<file path="config.mk">
export PLATFORM = asap7
export DESIGN_NAME = pwm_fade_sequencer
export DESIGN_NICKNAME = d
export VERILOG_FILES = /design/src/rtl/pwm_fade_pkg.sv /design/src/rtl/fade_step_tick.sv /design/src/rtl/pwm_fade_sequencer.sv
export SDC_FILE = /design/constraint.sdc
export NUM_CORES = 1
export LEC_CHECK = 0
export BUFFER_PORTS_ARGS = -buffer_cell BUFx4_ASAP7_75t_R
export CAP_MARGIN = 10
export CORE_ASPECT_RATIO = 0.75
export CORE_MARGIN = 1
export CORE_UTILIZATION = 51
export CORNER = TC
export DETAILED_ROUTE_END_ITERATION = 8
export PLACE_DENSITY = 0.72
export SYNTH_ARGS = -nofsm -noshare
export SYNTH_HDL_FRONTEND = slang
export SYNTH_SLANG_ARGS = --single-unit
</file>
<file path="constraint.sdc">
# times in ps, capacitances in fF
create_clock -name clk -period 1196 [get_ports clk]
set_clock_uncertainty 5 [all_clocks]
set_input_delay 59.8 -clock clk [delete_from_list [all_inputs] [get_ports clk]]
set_output_delay 59.8 -clock clk [all_outputs]
set_load 1 [all_outputs]
</file>
<file path="src/rtl/pwm_fade_pkg.sv">
// Shared types for the PWM fade sequencer: FSM state encoding and level clamping.
package pwm_fade_pkg;

   typedef enum logic [2:0] {
      IDLE    = 3'd0,
      RISE    = 3'd1,
      HOLD_HI = 3'd2,
      FALL    = 3'd3,
      HOLD_LO = 3'd4
   } fade_state_t;

   // Saturates a requested level at full-on (2**res).
   function automatic logic [31:0] clamp_level(input logic [31:0] lvl, input int unsigned res);
      logic [31:0] full;
      full = 32'd1 << res;
      return (lvl > full) ? full : lvl;
   endfunction

endpackage

</file>
<file path="src/rtl/fade_step_tick.sv">
// Step-rate divider: counts 0..div while enabled and pulses tick on the terminal count.
module fade_step_tick #(
   parameter int TICK_W = 24
) (
   input  logic              clk,
   input  logic              rst,
   input  logic              en,
   input  logic [TICK_W-1:0] div,
   output logic              tick
);

   logic [TICK_W-1:0] cnt_q, cnt_d;

   always_comb begin
      tick  = en && (cnt_q == div);
      cnt_d = cnt_q + TICK_W'(1);
      if (!en || tick) begin
         cnt_d = '0;
      end
   end

   always_ff @(posedge clk) begin
      if (rst) begin
         cnt_q <= '0;
      end else begin
         cnt_q <= cnt_d;
      end
   end

endmodule

</file>
<file path="src/rtl/pwm_fade_sequencer.sv">
// Drives the PWM duty through RISE / HOLD_HI / FALL / HOLD_LO, once or looping.
// Optional FADE_GAMMA_EN adds a registered squaring stage on the duty output.
module pwm_fade_sequencer
   import pwm_fade_pkg::*;
#(
   parameter int R      = 8,
   parameter int TICK_W = 24,
   parameter int HOLD_W = 16
) (
   input  logic              clk,
   input  logic              rst,
   input  logic              start,
   input  logic              abort,
   input  logic              cont,
   input  logic [R:0]        level_lo,
   input  logic [R:0]        level_hi,
   input  logic [TICK_W-1:0] step_div,
   input  logic [HOLD_W-1:0] hold_ticks,
   output logic [R:0]        duty,
   output logic              busy,
   output logic              done,
   output logic [2:0]        state_o
);

   localparam int LW = R + 1;

   fade_state_t       state_q, state_d;
   logic [R:0]        lvl_q, lvl_d, lo_q, lo_d, hi_q, hi_d;
   logic [R:0]        lo_clamped, hi_clamped, lvl_inc, lvl_dec;
   logic [TICK_W-1:0] div_q, div_d;
   logic [HOLD_W-1:0] hold_ticks_q, hold_ticks_d, hold_q, hold_d;
   logic              cont_q, cont_d, done_q, done_d;
   logic              tick, flat, hold_end;

   assign lo_clamped = LW'(clamp_level(32'(level_lo), R));
   assign hi_clamped = LW'(clamp_level(32'(level_hi), R));
   assign lvl_inc    = lvl_q + LW'(1);
   assign lvl_dec    = lvl_q - LW'(1);
   // A degenerate profile skips the ramps and sits at the floor.
   assign flat       = (lo_q >= hi_q);
   assign hold_end   = tick && (hold_q == hold_ticks_q);

   fade_step_tick #(.TICK_W(TICK_W)) u_tick (
      .clk  (clk),
      .rst  (rst),
      .en   (state_q != IDLE),
      .div  (div_q),
      .tick (tick)
   );

   always_comb begin
      state_d      = state_q;
      lvl_d        = lvl_q;
      lo_d         = lo_q;
      hi_d         = hi_q;
      div_d        = div_q;
      hold_ticks_d = hold_ticks_q;
      cont_d       = cont_q;
      hold_d       = hold_q;
      done_d       = 1'b0;
      if (abort) begin
         state_d = IDLE;
         lvl_d   = '0;
         hold_d  = '0;
      end else begin
         case (state_q)
            IDLE: begin
               if (start) begin
                  lo_d         = lo_clamped;
                  hi_d         = hi_clamped;
                  div_d        = step_div;
                  hold_ticks_d = hold_ticks;
                  cont_d       = cont;
                  lvl_d        = lo_clamped;
                  hold_d       = '0;
                  state_d      = RISE;
               end
            end
            RISE: begin
               if (flat) begin
                  state_d = HOLD_HI;
               end else if (tick) begin
                  lvl_d = lvl_inc;
                  if (lvl_inc == hi_q) state_d = HOLD_HI;
               end
            end
            HOLD_HI: begin
               if (hold_end) begin
                  hold_d  = '0;
                  state_d = FALL;
               end else if (tick) begin
                  hold_d = hold_q + HOLD_W'(1);
               end
            end
            FALL: begin
               if (flat) begin
                  state_d = HOLD_LO;
               end else if (tick) begin
                  lvl_d = lvl_dec;
                  if (lvl_dec == lo_q) state_d = HOLD_LO;
               end
            end
            HOLD_LO: begin
               if (hold_end) begin
                  hold_d = '0;
                  if (cont_q) begin
                     state_d = RISE;
                  end else begin
                     state_d = IDLE;
                     lvl_d   = '0;
                     done_d  = 1'b1;
                  end
               end else if (tick) begin
                  hold_d = hold_q + HOLD_W'(1);
               end
            end
            default: begin
               state_d = IDLE;
               lvl_d   = '0;
               hold_d  = '0;
            end
         endcase
      end
   end

   always_ff @(posedge clk) begin
      if (rst) begin
         state_q      <= IDLE;
         lvl_q        <= '0;
         lo_q         <= '0;
         hi_q         <= '0;
         div_q        <= '0;
         hold_ticks_q <= '0;
         cont_q       <= 1'b0;
         hold_q       <= '0;
         done_q       <= 1'b0;
      end else begin
         state_q      <= state_d;
         lvl_q        <= lvl_d;
         lo_q         <= lo_d;
         hi_q         <= hi_d;
         div_q        <= div_d;
         hold_ticks_q <= hold_ticks_d;
         cont_q       <= cont_d;
         hold_q       <= hold_d;
         done_q       <= done_d;
      end
   end

`ifdef FADE_GAMMA_EN
   // Squared level keeps full-on at full-on: (2**R)**2 >> R == 2**R.
   logic [2*R+1:0] sq;
   logic [R:0]     duty_q, duty_d;

   always_comb begin
      sq     = lvl_q * lvl_q;
      duty_d = LW'(sq >> R);
   end

   always_ff @(posedge clk) begin
      if (rst) begin
         duty_q <= '0;
      end else begin
         duty_q <= duty_d;
      end
   end

   assign duty = duty_q;
`else
   assign duty = lvl_q;
`endif

   assign busy    = (state_q != IDLE);
   assign done    = done_q;
   assign state_o = state_q;

endmodule

</file>
### Word-level counts from Yosys, hierarchy flattened

Index checks and enable logic that the tools add are counted.

* add/sub/neg operators: 4
* multiply operators: 0
* divide/modulo/power cells: 0
* magnitude comparators: 3
* eq/ne operators: 21
* shifts and indexed selects: 0
* multiplexer cells: 26
* bitwise operators: 5
* reductions and logical operators: 15

Operator list (number)
* $mux 9: 9
* $mux 16: 3
* $pmux 16 s3: 1
* $pmux 9 s5: 1
* $mux 3: 9
* $add 24x1->24 const B: 1
* $eq 24x24->1: 1
* $eq 9x9->1: 2
* $gt 9x9->1 const B: 2
* $add 16x1->16 const B: 1
* $eq 16x16->1: 1
* $ne 2x2->1 const B: 8
* $pmux 3 s5: 1
* $ne 3x3->1 const B: 4
* $add 9x1->9 const B: 1
* $ge 9x9->1: 1
* $sub 9x1->9 const B: 1
* $reduce_and 8->1: 1
* $reduce_or 2->1: 4
* $reduce_and 7->1: 1
* $eq 3x2->1 const B: 2
* $reduce_and 3->1: 2
* $not 1->1: 5
* $reduce_or 4->1: 1
* 9 further kinds: 11

* bits in registers: 112
* bits in latches: 0
* memory bits (writable): 0
* memory bits (read-only): 0
* input port bits: 63
* output and inout port bits: 14
* logic and storage cells: 84
* memories kept: 0

### Depth between registers and ports, before layout

Gate-level depths: netlist of the first run.

* word-level depth: 6
* mapped depth: 10
* depth with buffers taken out: 8

### By module

A second synthesis of the first run with hierarchy kept.

* cell total of the unflattened synthesis: 684
* area total of the unflattened synthesis: 91.533 µm²

By module, submodules not included
* pwm_fade_sequencer: times used 1, cells an instance 550, area each 71.952 µm², seq. area each 25.661 µm²
* fade_step_tick: times used 1, cells an instance 134, area each 19.581 µm², seq. area each 6.998 µm²

### Least setup slack after synthesis of the first run

OpenSTA, ideal clock, no wires.

* kind: reg2reg
* from: register u_tick.cnt_q[2]
* to: register u_tick.cnt_q[23]
* library setup time: 17.2 ps
* data arrival time: 449.4 ps
* data required time: 1173.8 ps
* setup slack: 724.3 ps
* stages on the path, launching flop included: 10
* path buffers: 1
* period minus slack after synthesis: 471.7 ps
* cell sequence: DFFHQNx1 OR5x1 OR5x1 OR4x1 BUFx3 OR3x1 OR4x1 OR4x1 XOR2x2 AND2x2

* longest elaborated chain between the ends: 4
* elaborated cells between the ends (all ways): 5
* those cells by class: add/sub (1); eq/ne (1); reduce/logical (3)

RTL lines
* start, declared: RTL line fade_step_tick.sv:12 `logic [TICK_W-1:0] cnt_q, cnt_d;`
* start signal, assigned: RTL line fade_step_tick.sv:26 `cnt_q <= cnt_d;`
* branches (longest 4 deep; another with $add 24x1->24)

Parallel ways; which one is timed is not known.
A chain may end at the register's enable or synchronous reset.

### Worst setup path after layout of the first run

* from: register state_q[1], in the netlist state_o[1]
* to: register hold_ticks_q[15]

* longest elaborated chain between the ends: 2

RTL lines
* start, declared: RTL line pwm_fade_sequencer.sv:27 `fade_state_t state_q, state_d;`
* start signal, assigned: RTL line pwm_fade_sequencer.sv:138 `state_q <= state_d;`
* $logic_not 3->1: RTL line pwm_fade_sequencer.sv:66 `case (state_q)`
* $reduce_and 3->1 (no line)
* end signal, assigned: RTL line pwm_fade_sequencer.sv:143 `hold_ticks_q <= hold_ticks_d;`
* end, declared: RTL line pwm_fade_sequencer.sv:31 `logic [HOLD_W-1:0] hold_ticks_q, hold_ticks_d, hold_q, hold_d;`

No other way between the ends.

==> flow_summary.toml, run 1 <==
[clock_tree]
cts_root_buf = "BUFx4"
cts_resized = 0
postCtsSetupBuffers = 0
cts_tree = "built"
clkTransAtPathRegs_ps = 34
cts_hold_buffers = 0
cts_buffers = 9
insertion_delay_ps = 70
cts_sinks = 112
clock_path_buffers = 2
cts.htree.levels = 3

[global_route]
grt_max_degree = 67
grt_pass1_vias = 6041
grt.overflow.total = 0
track_usage_pct = 9.60
grt_first_pass_wirelength_um = 3010

[pwr]
p_leak_nw = 94.5
powerDensity_nw_per_um2 = 2360
p_sw_mw = 0.0721
ir_drop_v = 0.000857
p_sw_share_pct = 29.7
sequentialPowerShare_pct = 51.4
p_clk_share_pct = 24.1
comb_power_share_pct = 24.5
p_int_mw = 0.171

[timing]
final.setup.tns_ps = 0
grt_setup_unrepaired = "no"
setup_viol = 0
maxSlewHeadroom_pct = 27.8
whs_ps = 18.1
fmax_mhz = 1900
drv_slew = 0
hold_viol = 0
tightest_slew_ps = 231
fin_crit_ps = 527
finalCritPeriodShare_pct = 44.1

[worst_setup_path]
reg2reg_setup_slack_ps = 669
crit_arrival_ps = 579
crit_type = "register to register"
end_kind = "register"
endpoint = "hold_ticks_q[15]"
r2r-end = "hold_ticks_q[15]"
worstPathMaxFanout = 66
cp-start-kind = "register"
rr_worst_depth = 6
required_ps = 1248
reg2reg_from = "state_o[1]"
cp-startpoint = "state_o[1]"

[die]
dieArea_um2 = 243
num_rows = 43
die_h_um = 13.8
dieWidth_um = 17.7
start_util_pct = 51.8
ios = 77
core_area_um2 = 181

[cells_and_area]
nFillCells = 926
num_antenna_cells = 0
drive_gt1_share_pct = 40.6
final_core_util_pct = 56.8
multi_input_comb_area_um2 = 56.1
area_delta_synth_final_pct = 9.52
finalNetCount = 812
mostFrequentLayoutCells = "DFFHQNx1 (112), BUFx4 (85), NAND2x1 (72), OA211x2 (64), AND3x1 (62)"
layout_commonest_cell = "DFFHQNx1"
seqCellArea_um2 = 32.7

[synth]
synth_cell_types = 34
synth_cells = 702
synth.avg_cell_area_um2 = 0.134
syn_nets = 765
async_flop_share_pct = 0
yosysWarnings = 1
dominantRegCellSynth = "DFFHQNx1"
synth_seq_area_share_pct = 34.8
syn_area_um2 = 93.9
ys_ff_latch = 112

[drt]
avgViaCountPerCell = 7.83
drtIter0Drc = 191
postRouteAntennaNets = 0
drt-pass1-iter-count = 4
drc = 0
wl_um = 1900
wl_per_cell_um = 2.26
vias = 6562

[status]
outcome = "finished, final reports clean"

[hold_path]
hold_class = "primary input to register"

[flow_run]
max_cap_viol_count = 0

[placement]
portBuffers = 76
place_congestion = 0.569
hpwl_um = 1460
==> routing by layer <==
layer	wire, um	vias to the layer above	GRT usage [%]
M7	0	-	0
M6	0	0	0
M5	69	0	2.77
M4	200	78	3.11
M3	835	435	16.8
M2	790	3497	24.6
M1	-	2552	-
==> power groups by stage <==
stage	logic, mW	registers, mW	clock network [mW]
2_1_floorplan	0.0502	0.127	0
3_3_place_gp	0.0583	0.130	0
3_5_place_dp	0.0590	0.130	0
4_1_cts	0.0592	0.125	0.0590
5_1_grt	0.0620	0.125	0.0620
6_report	0.0596	0.125	0.0586
==> cell usage after synthesis, types with 17 or more instances <==
cell type / number / share of area [%]
AND2x2: 20 / 1.9
AND3x1: 62 / 5.8
AND4x1: 19 / 2.1
AO21x1: 29 / 2.7
BUFx2: 40 / 3.1
DFFHQNx1: 112 / 35
INVx1: 46 / 2.1
NAND2x1: 72 / 6.7
OA211x2: 64 / 7.9
OR2x2: 17 / 1.6
OR3x1: 24 / 2.2
XNOR2x2: 57 / 9.7
XOR2x2: 31 / 5.3
==> registers in the layout, indices dropped and copies added, names as in the netlist <==
name	count
hi_q	9
hold_ticks_q	16
cont_q	1
u_tick.cnt_q	24
duty	9
lo_q	9
done	1
hold_q	16
div_q	24
state_o	3
==> worst max-delay path: stages, from the launching register on <==
cell and delay [ps]:
DFFHQNx1 91, AND3x1 74, INVx1 43, OR3x1 108, BUFx3 97, NAND2x1 35
OA211x2 33
==> through the flow <==
step,cells,instance area (um^2),power (mW),worst slack [ps]
after floorplan,702,93.9,0.177,724
after global placement,824,101,0.188,694
after detailed placement,824,101,0.189,683
after CTS,838,103,0.243,682
after global routing,838,103,0.249,655
final,838,103,0.243,669
==> how the worst min path moves through the flow <==
stage                     slack, ps  cells after the start                to      startpoint
final                            18                      2          div_q[4]     step_div[4]
after global routing             12                      2  hold_ticks_q[13]  hold_ticks[13]
after CTS                        18                      2  hold_ticks_q[13]  hold_ticks[13]
after detailed placement         65                      1        hold_q[10]      hold_q[10]
after global placement           64                      1        hold_q[10]      hold_q[10]
after floorplan                  61                      1        hold_q[10]      hold_q[10]
==> cell families after synthesis <==
group | synth area share, %
flops | 34.8
fa+ha+maj | 0.140
simple gates | 25.1
compound gates | 19.5
buf+inv | 5.43
xor+xnor | 15.0
==> layout make-up <==
type	count	area share (%)
inverter	46	1.96
tap	86	2.44
clock inverter	4	0.454
timing repair buffer	78	7.71
multi-input combinational	502	54.6
sequential	112	31.8
clock buffer	10	1.09
(Power assumes the default switching activity.)
==> inputs of run 2 (changes only) <==
Settings changed: PLACE_DENSITY 0.72 to 0.75.
Clock period 1196 ps to 450 ps, I/O delays scaled along.
==> run 2 against run 1 <==
Compared with the run above: first-iteration DRC count increased by 6.8%; die area unchanged; wire length increased by 5.7%; register-to-register slack got worse by 640 ps; count of clock-buffer cells in the layout increased by 2; clock power increased to 3.1 times the previous value; setup slack got worse by 640 ps; largest power group unchanged.
==> flow_summary.toml, run 2 (synthesized netlist as in run 1, its figures left out) <==
[status]
outcome = "finished, final reports clean"

[timing]
final.setup.tns_ps = 0
fmax_mhz = 2360
setup_viol = 0
finalCritPeriodShare_pct = 94.1
drv_slew = 0
fin_crit_ps = 424
grt_setup_unrepaired = "no"
hold_viol = 0
tightest_slew_ps = 245
maxSlewHeadroom_pct = 23.5

[cells_and_area]
area_delta_synth_final_pct = 18.6
layout_commonest_cell = "DFFHQNx1"
seqCellArea_um2 = 32.7
finalNetCount = 919
mostFrequentLayoutCells = "DFFHQNx1 (112), BUFx2 (92), BUFx4 (85), NAND2x1 (72), OA211x2 (64)"
num_antenna_cells = 0
drive_gt1_share_pct = 48.0
layoutNonFillerInstCount = 946
reg_top3 = "div_q: 24 flops, u_tick.cnt_q: 24 flops"
nFillCells = 860
multi_input_comb_area_um2 = 56.1
final_area_um2 = 111

[pwr]
powerDensity_nw_per_um2 = 6160
sequentialPowerShare_pct = 48.1
ir_drop_v = 0.00272
p_int_mw = 0.491
p_sw_share_pct = 28.4
p_leak_nw = 105
comb_power_share_pct = 25.8
p_clk_share_pct = 26.1
p_sw_mw = 0.195

[drt]
m3RoutedLength_um = 929
wl_per_cell_um = 2.12
route.m4.wl_um = 205
drtIter0Drc = 204
postRouteAntennaNets = 0
drc = 0
drt-pass1-iter-count = 4
vias = 7148
wl_m2_um = 800
avgViaCountPerCell = 7.56
wl_um = 2000

[placement]
portBuffers = 76
placed_area_um2 = 103
place_congestion = 0.584
numPlacedInstances = 839
hpwl_um = 1450

[worst_setup_path]
cp-start-kind = "register"
end_kind = "register"
crit_arrival_ps = 475
reg2reg_setup_slack_ps = 26
required_ps = 501
crit_type = "register to register"
worstPathMaxFanout = 5

[global_route]
grt_pass1_vias = 6520
grt.overflow.total = 0
grt_max_degree = 91
grt_first_pass_wirelength_um = 3160
track_usage_pct = 10.0

[clock_tree]
cts_sinks = 112
cts_root_buf = "BUFx4"
insertion_delay_ps = 69
clkTransAtPathRegs_ps = 33
cts_tree = "built"
clock_path_buffers = 2
cts.htree.levels = 3
cts_buffers = 9

[die]
core_area_um2 = 181
die_h_um = 13.8
ios = 77
dieWidth_um = 17.7
dieArea_um2 = 243
num_rows = 43
start_util_pct = 51.8

[hold_path]
hold_class = "primary input to register"

[flow_run]
max_cap_viol_count = 0
==> run 2: changes by cell type in the layout (fill, tap and decap cells not counted) <==
cell / before / now
INVx6: 1 / 0
BUFx3: 2 / 16
BUFx4f: 0 / 1
BUFx2: 0 / 92
BUFx24: 0 / 1
BUFx10: 1 / 2
==> run 2: power groups by stage <==
stage               Clock (mW)  Sequential [mW]  Combinational (mW)
floorplan                    0            0.338               0.133
global placement             0            0.343               0.159
detailed placement           0            0.343               0.161
CTS                      0.179            0.330               0.173
global route             0.187            0.332               0.183
finish                   0.179            0.330               0.177
==> run 2: critical path, cell delays in order, from the launching register on <==
cell	delay [ps]
DFFHQNx1	69
OR5x1	55
OR5x1	55
OR4x1	47
OR3x1	35
OR4x1	47
OR4x1	45
XOR2x2	35
AND2x2	19
==> run 2: final timing paths <==
kind | startpoint | endpoint | cells past startpoint
worst min-delay path | step_div[23] | div_q[23] | 3
worst max-delay path | u_tick.cnt_q[3] | u_tick.cnt_q[23] | 8
worst max register to register | u_tick.cnt_q[3] | u_tick.cnt_q[23] | 8
worst min register to register | hold_q[10] | hold_q[10] | 1
==> run 2: stage by stage <==
stage	setup WS, ps	util [%]	power [mW]	hold WS [ps]
2_1_floorplan	-9.00	-	0.471	35.1
3_3_place_gp	37.8	56.7	0.502	60.7
3_5_place_dp	31.7	56.7	0.504	60.9
4_1_cts	29.6	61.1	0.683	0.0147
5_1_grt	17.0	61.5	0.702	1.38
6_report	26.5	61.5	0.687	3.73
==> run 2: cell type report <==
cell class,instances,share of cell area [%]
clock buffer,12,1.50
tap,86,2.25
inverter,46,1.81
timing repair buffer,185,14.4
multi-input combinational,502,50.4
sequential,112,29.3
clock inverter,3,0.314
==> run 2: timing repair <==
action | in CTS | in global routing
gates resized for setup | 0 | 0
endpoints found under the hold margin | 51 | 10
hold buffers | 82 | 10
setup buffers | 0 | 0
==> run 2: per-layer routing <==
layer / part of all wire [%] / vias up / track usage (%)
M7: 0 / - / 0
M6: 0 / 0 / 0
M5: 3.4 / 0 / 2.67
M4: 10 / 76 / 3.06
M3: 46 / 486 / 18.6
M2: 40 / 3819 / 24.7
M1: - / 2767 / -
==> inputs of run 3 (changes only) <==
Settings changed: CORE_MARGIN 1 to 0.5, CORE_UTILIZATION 51 to 54, PLACE_DENSITY 0.75 to 0.79.
==> run 3 against run 2 <==
Compared with the run above: sequential power about the same; register-to-register slack worse by 8 ps; non-clock buffer count up 4; setup slack worse by 8.1 ps; worst hold slack better by 2.1 ps; die area down 17%; critical path type unchanged; largest cell class unchanged; highest routed layer unchanged.
==> flow_summary.toml, run 3 (synthesized netlist as in run 1, its figures left out) <==
[pwr]
p_int_mw = 0.490
powerDensity_nw_per_um2 = 6160
comb_power_share_pct = 25.8
p_leak_nw = 105
p_sw_mw = 0.197
sequentialPowerShare_pct = 47.9
ir_drop_v = 0.00217
p_clk_share_pct = 26.3
p_sw_share_pct = 28.7

[timing]
tightest_slew_ps = 150
final.setup.tns_ps = 0
worst_slack_ps = 18.4
maxSlewHeadroom_pct = 53.0
finalCritPeriodShare_pct = 95.9
setup_viol = 0
fin_crit_ps = 432
hold_viol = 0
fmax_mhz = 2320
grt_setup_unrepaired = "no"
drv_slew = 0
whs_ps = 5.80

[global_route]
track_usage_pct = 12.1
grt_pass1_vias = 6467
grt_max_degree = 60
grt_first_pass_wirelength_um = 3130
grt.overflow.total = 0

[drt]
route.m4.wl_um = 226
avgViaCountPerCell = 7.59
postRouteAntennaNets = 0
drc = 0
m3RoutedLength_um = 944
vias = 7193
wl_um = 1990
wl_m2_um = 778
wl_per_cell_um = 2.10
drtIter0Drc = 192
drt-pass1-iter-count = 4

[worst_setup_path]
reg2reg_from = "u_tick.cnt_q[4]"
required_ps = 503
rr_worst_depth = 8
reg2reg_setup_slack_ps = 18
end_kind = "register"
crit_arrival_ps = 485
worstPathMaxFanout = 5
r2r-end = "u_tick.cnt_q[23]"
crit_type = "register to register"
cp-start-kind = "register"

[clock_tree]
cts_tree = "built"
postCtsSetupBuffers = 0
clkTransAtPathRegs_ps = 34
cts.htree.levels = 3
cts_root_buf = "BUFx4"
cts_hold_buffers = 89
cts_buffers = 9
insertion_delay_ps = 69
cts_sinks = 112
clock_path_buffers = 2
cts_resized = 0

[placement]
hpwl_um = 1410
dpl_worst_slack_ps = 26.2
portBuffers = 76
place_congestion = 0.569
placed_area_um2 = 103
numPlacedInstances = 840

[cells_and_area]
finalNetCount = 923
num_antenna_cells = 0
nFillCells = 841
final_area_um2 = 112
multi_input_comb_area_um2 = 56.1
drive_gt1_share_pct = 48.3
seqCellArea_um2 = 32.7
layout_commonest_cell = "DFFHQNx1"
layoutNonFillerInstCount = 948
mostFrequentLayoutCells = "DFFHQNx1 (112), BUFx2 (93), BUFx4 (85), NAND2x1 (72), OA211x2 (64)"
reg_top3 = "div_q: 24 flops, u_tick.cnt_q: 24 flops"
area_delta_synth_final_pct = 18.8

[die]
num_rows = 42
start_util_pct = 54.6
die_h_um = 12.4
dieWidth_um = 16.2
dieArea_um2 = 202
ios = 77
core_area_um2 = 172

[hold_path]
holdPathStages = 3
hold_end = "lo_q[0]"
hold_class = "primary input to register"
min-delay-start = "level_lo[0]"

[flow_run]
max_cap_viol_count = 0

[status]
outcome = "finished, final reports clean"
==> run 3: power groups by stage <==
stage	logic (mW)	clock network [mW]	registers, mW
after floorplan	0.133	0	0.338
after global placement	0.160	0	0.342
after detailed placement	0.161	0	0.342
after CTS	0.174	0.181	0.329
after global routing	0.183	0.189	0.330
final	0.177	0.181	0.329
==> run 3: how the worst max path moves through the flow <==
stage	start	endpoint	slack [ps]	cells past startpoint
after floorplan	u_tick.cnt_q[0]	u_tick.cnt_q[23]	-9	10
after global placement	u_tick.cnt_q[4]	u_tick.cnt_q[23]	33	8
after detailed placement	u_tick.cnt_q[4]	u_tick.cnt_q[23]	26	8
after CTS	u_tick.cnt_q[4]	u_tick.cnt_q[23]	23	8
after global routing	u_tick.cnt_q[4]	u_tick.cnt_q[23]	12	8
final	u_tick.cnt_q[4]	u_tick.cnt_q[23]	18	8
==> run 3: worst max-delay path: stages (launching register included) <==
cell and delay [ps]:
DFFHQNx1 72, OR5x1 57, OR5x1 57, OR4x1 47, OR3x1 35, OR4x1 46, OR4x1 44, XOR2x2 36
AND2x2 19
==> run 3: per-stage QoR <==
stage               total power, mW  utilization [%]
global route                  0.703             64.8
global placement              0.501             59.7
finish                        0.687             64.8
detailed placement            0.503             59.7
floorplan                     0.471                -
CTS                           0.684             64.7
==> run 3: cell type report <==
class / count / share of cell area (%)
clock buffers: 12 / 1.50
repair buffers: 189 / 14.6
clock inverters: 3 / 0.314
well taps: 84 / 2.20
multi-input cells: 502 / 50.3
flip-flops and latches: 112 / 29.3
inverters: 46 / 1.80
==> run 3: per-layer routing <==
metal | GRT usage, % | part of all wire (%)
M7 | 0 | 0
M4 | 3.75 | 11
M2 | 29.8 | 39
M5 | 2.24 | 2.2
M6 | 0 | 0
M3 | 23.3 | 47
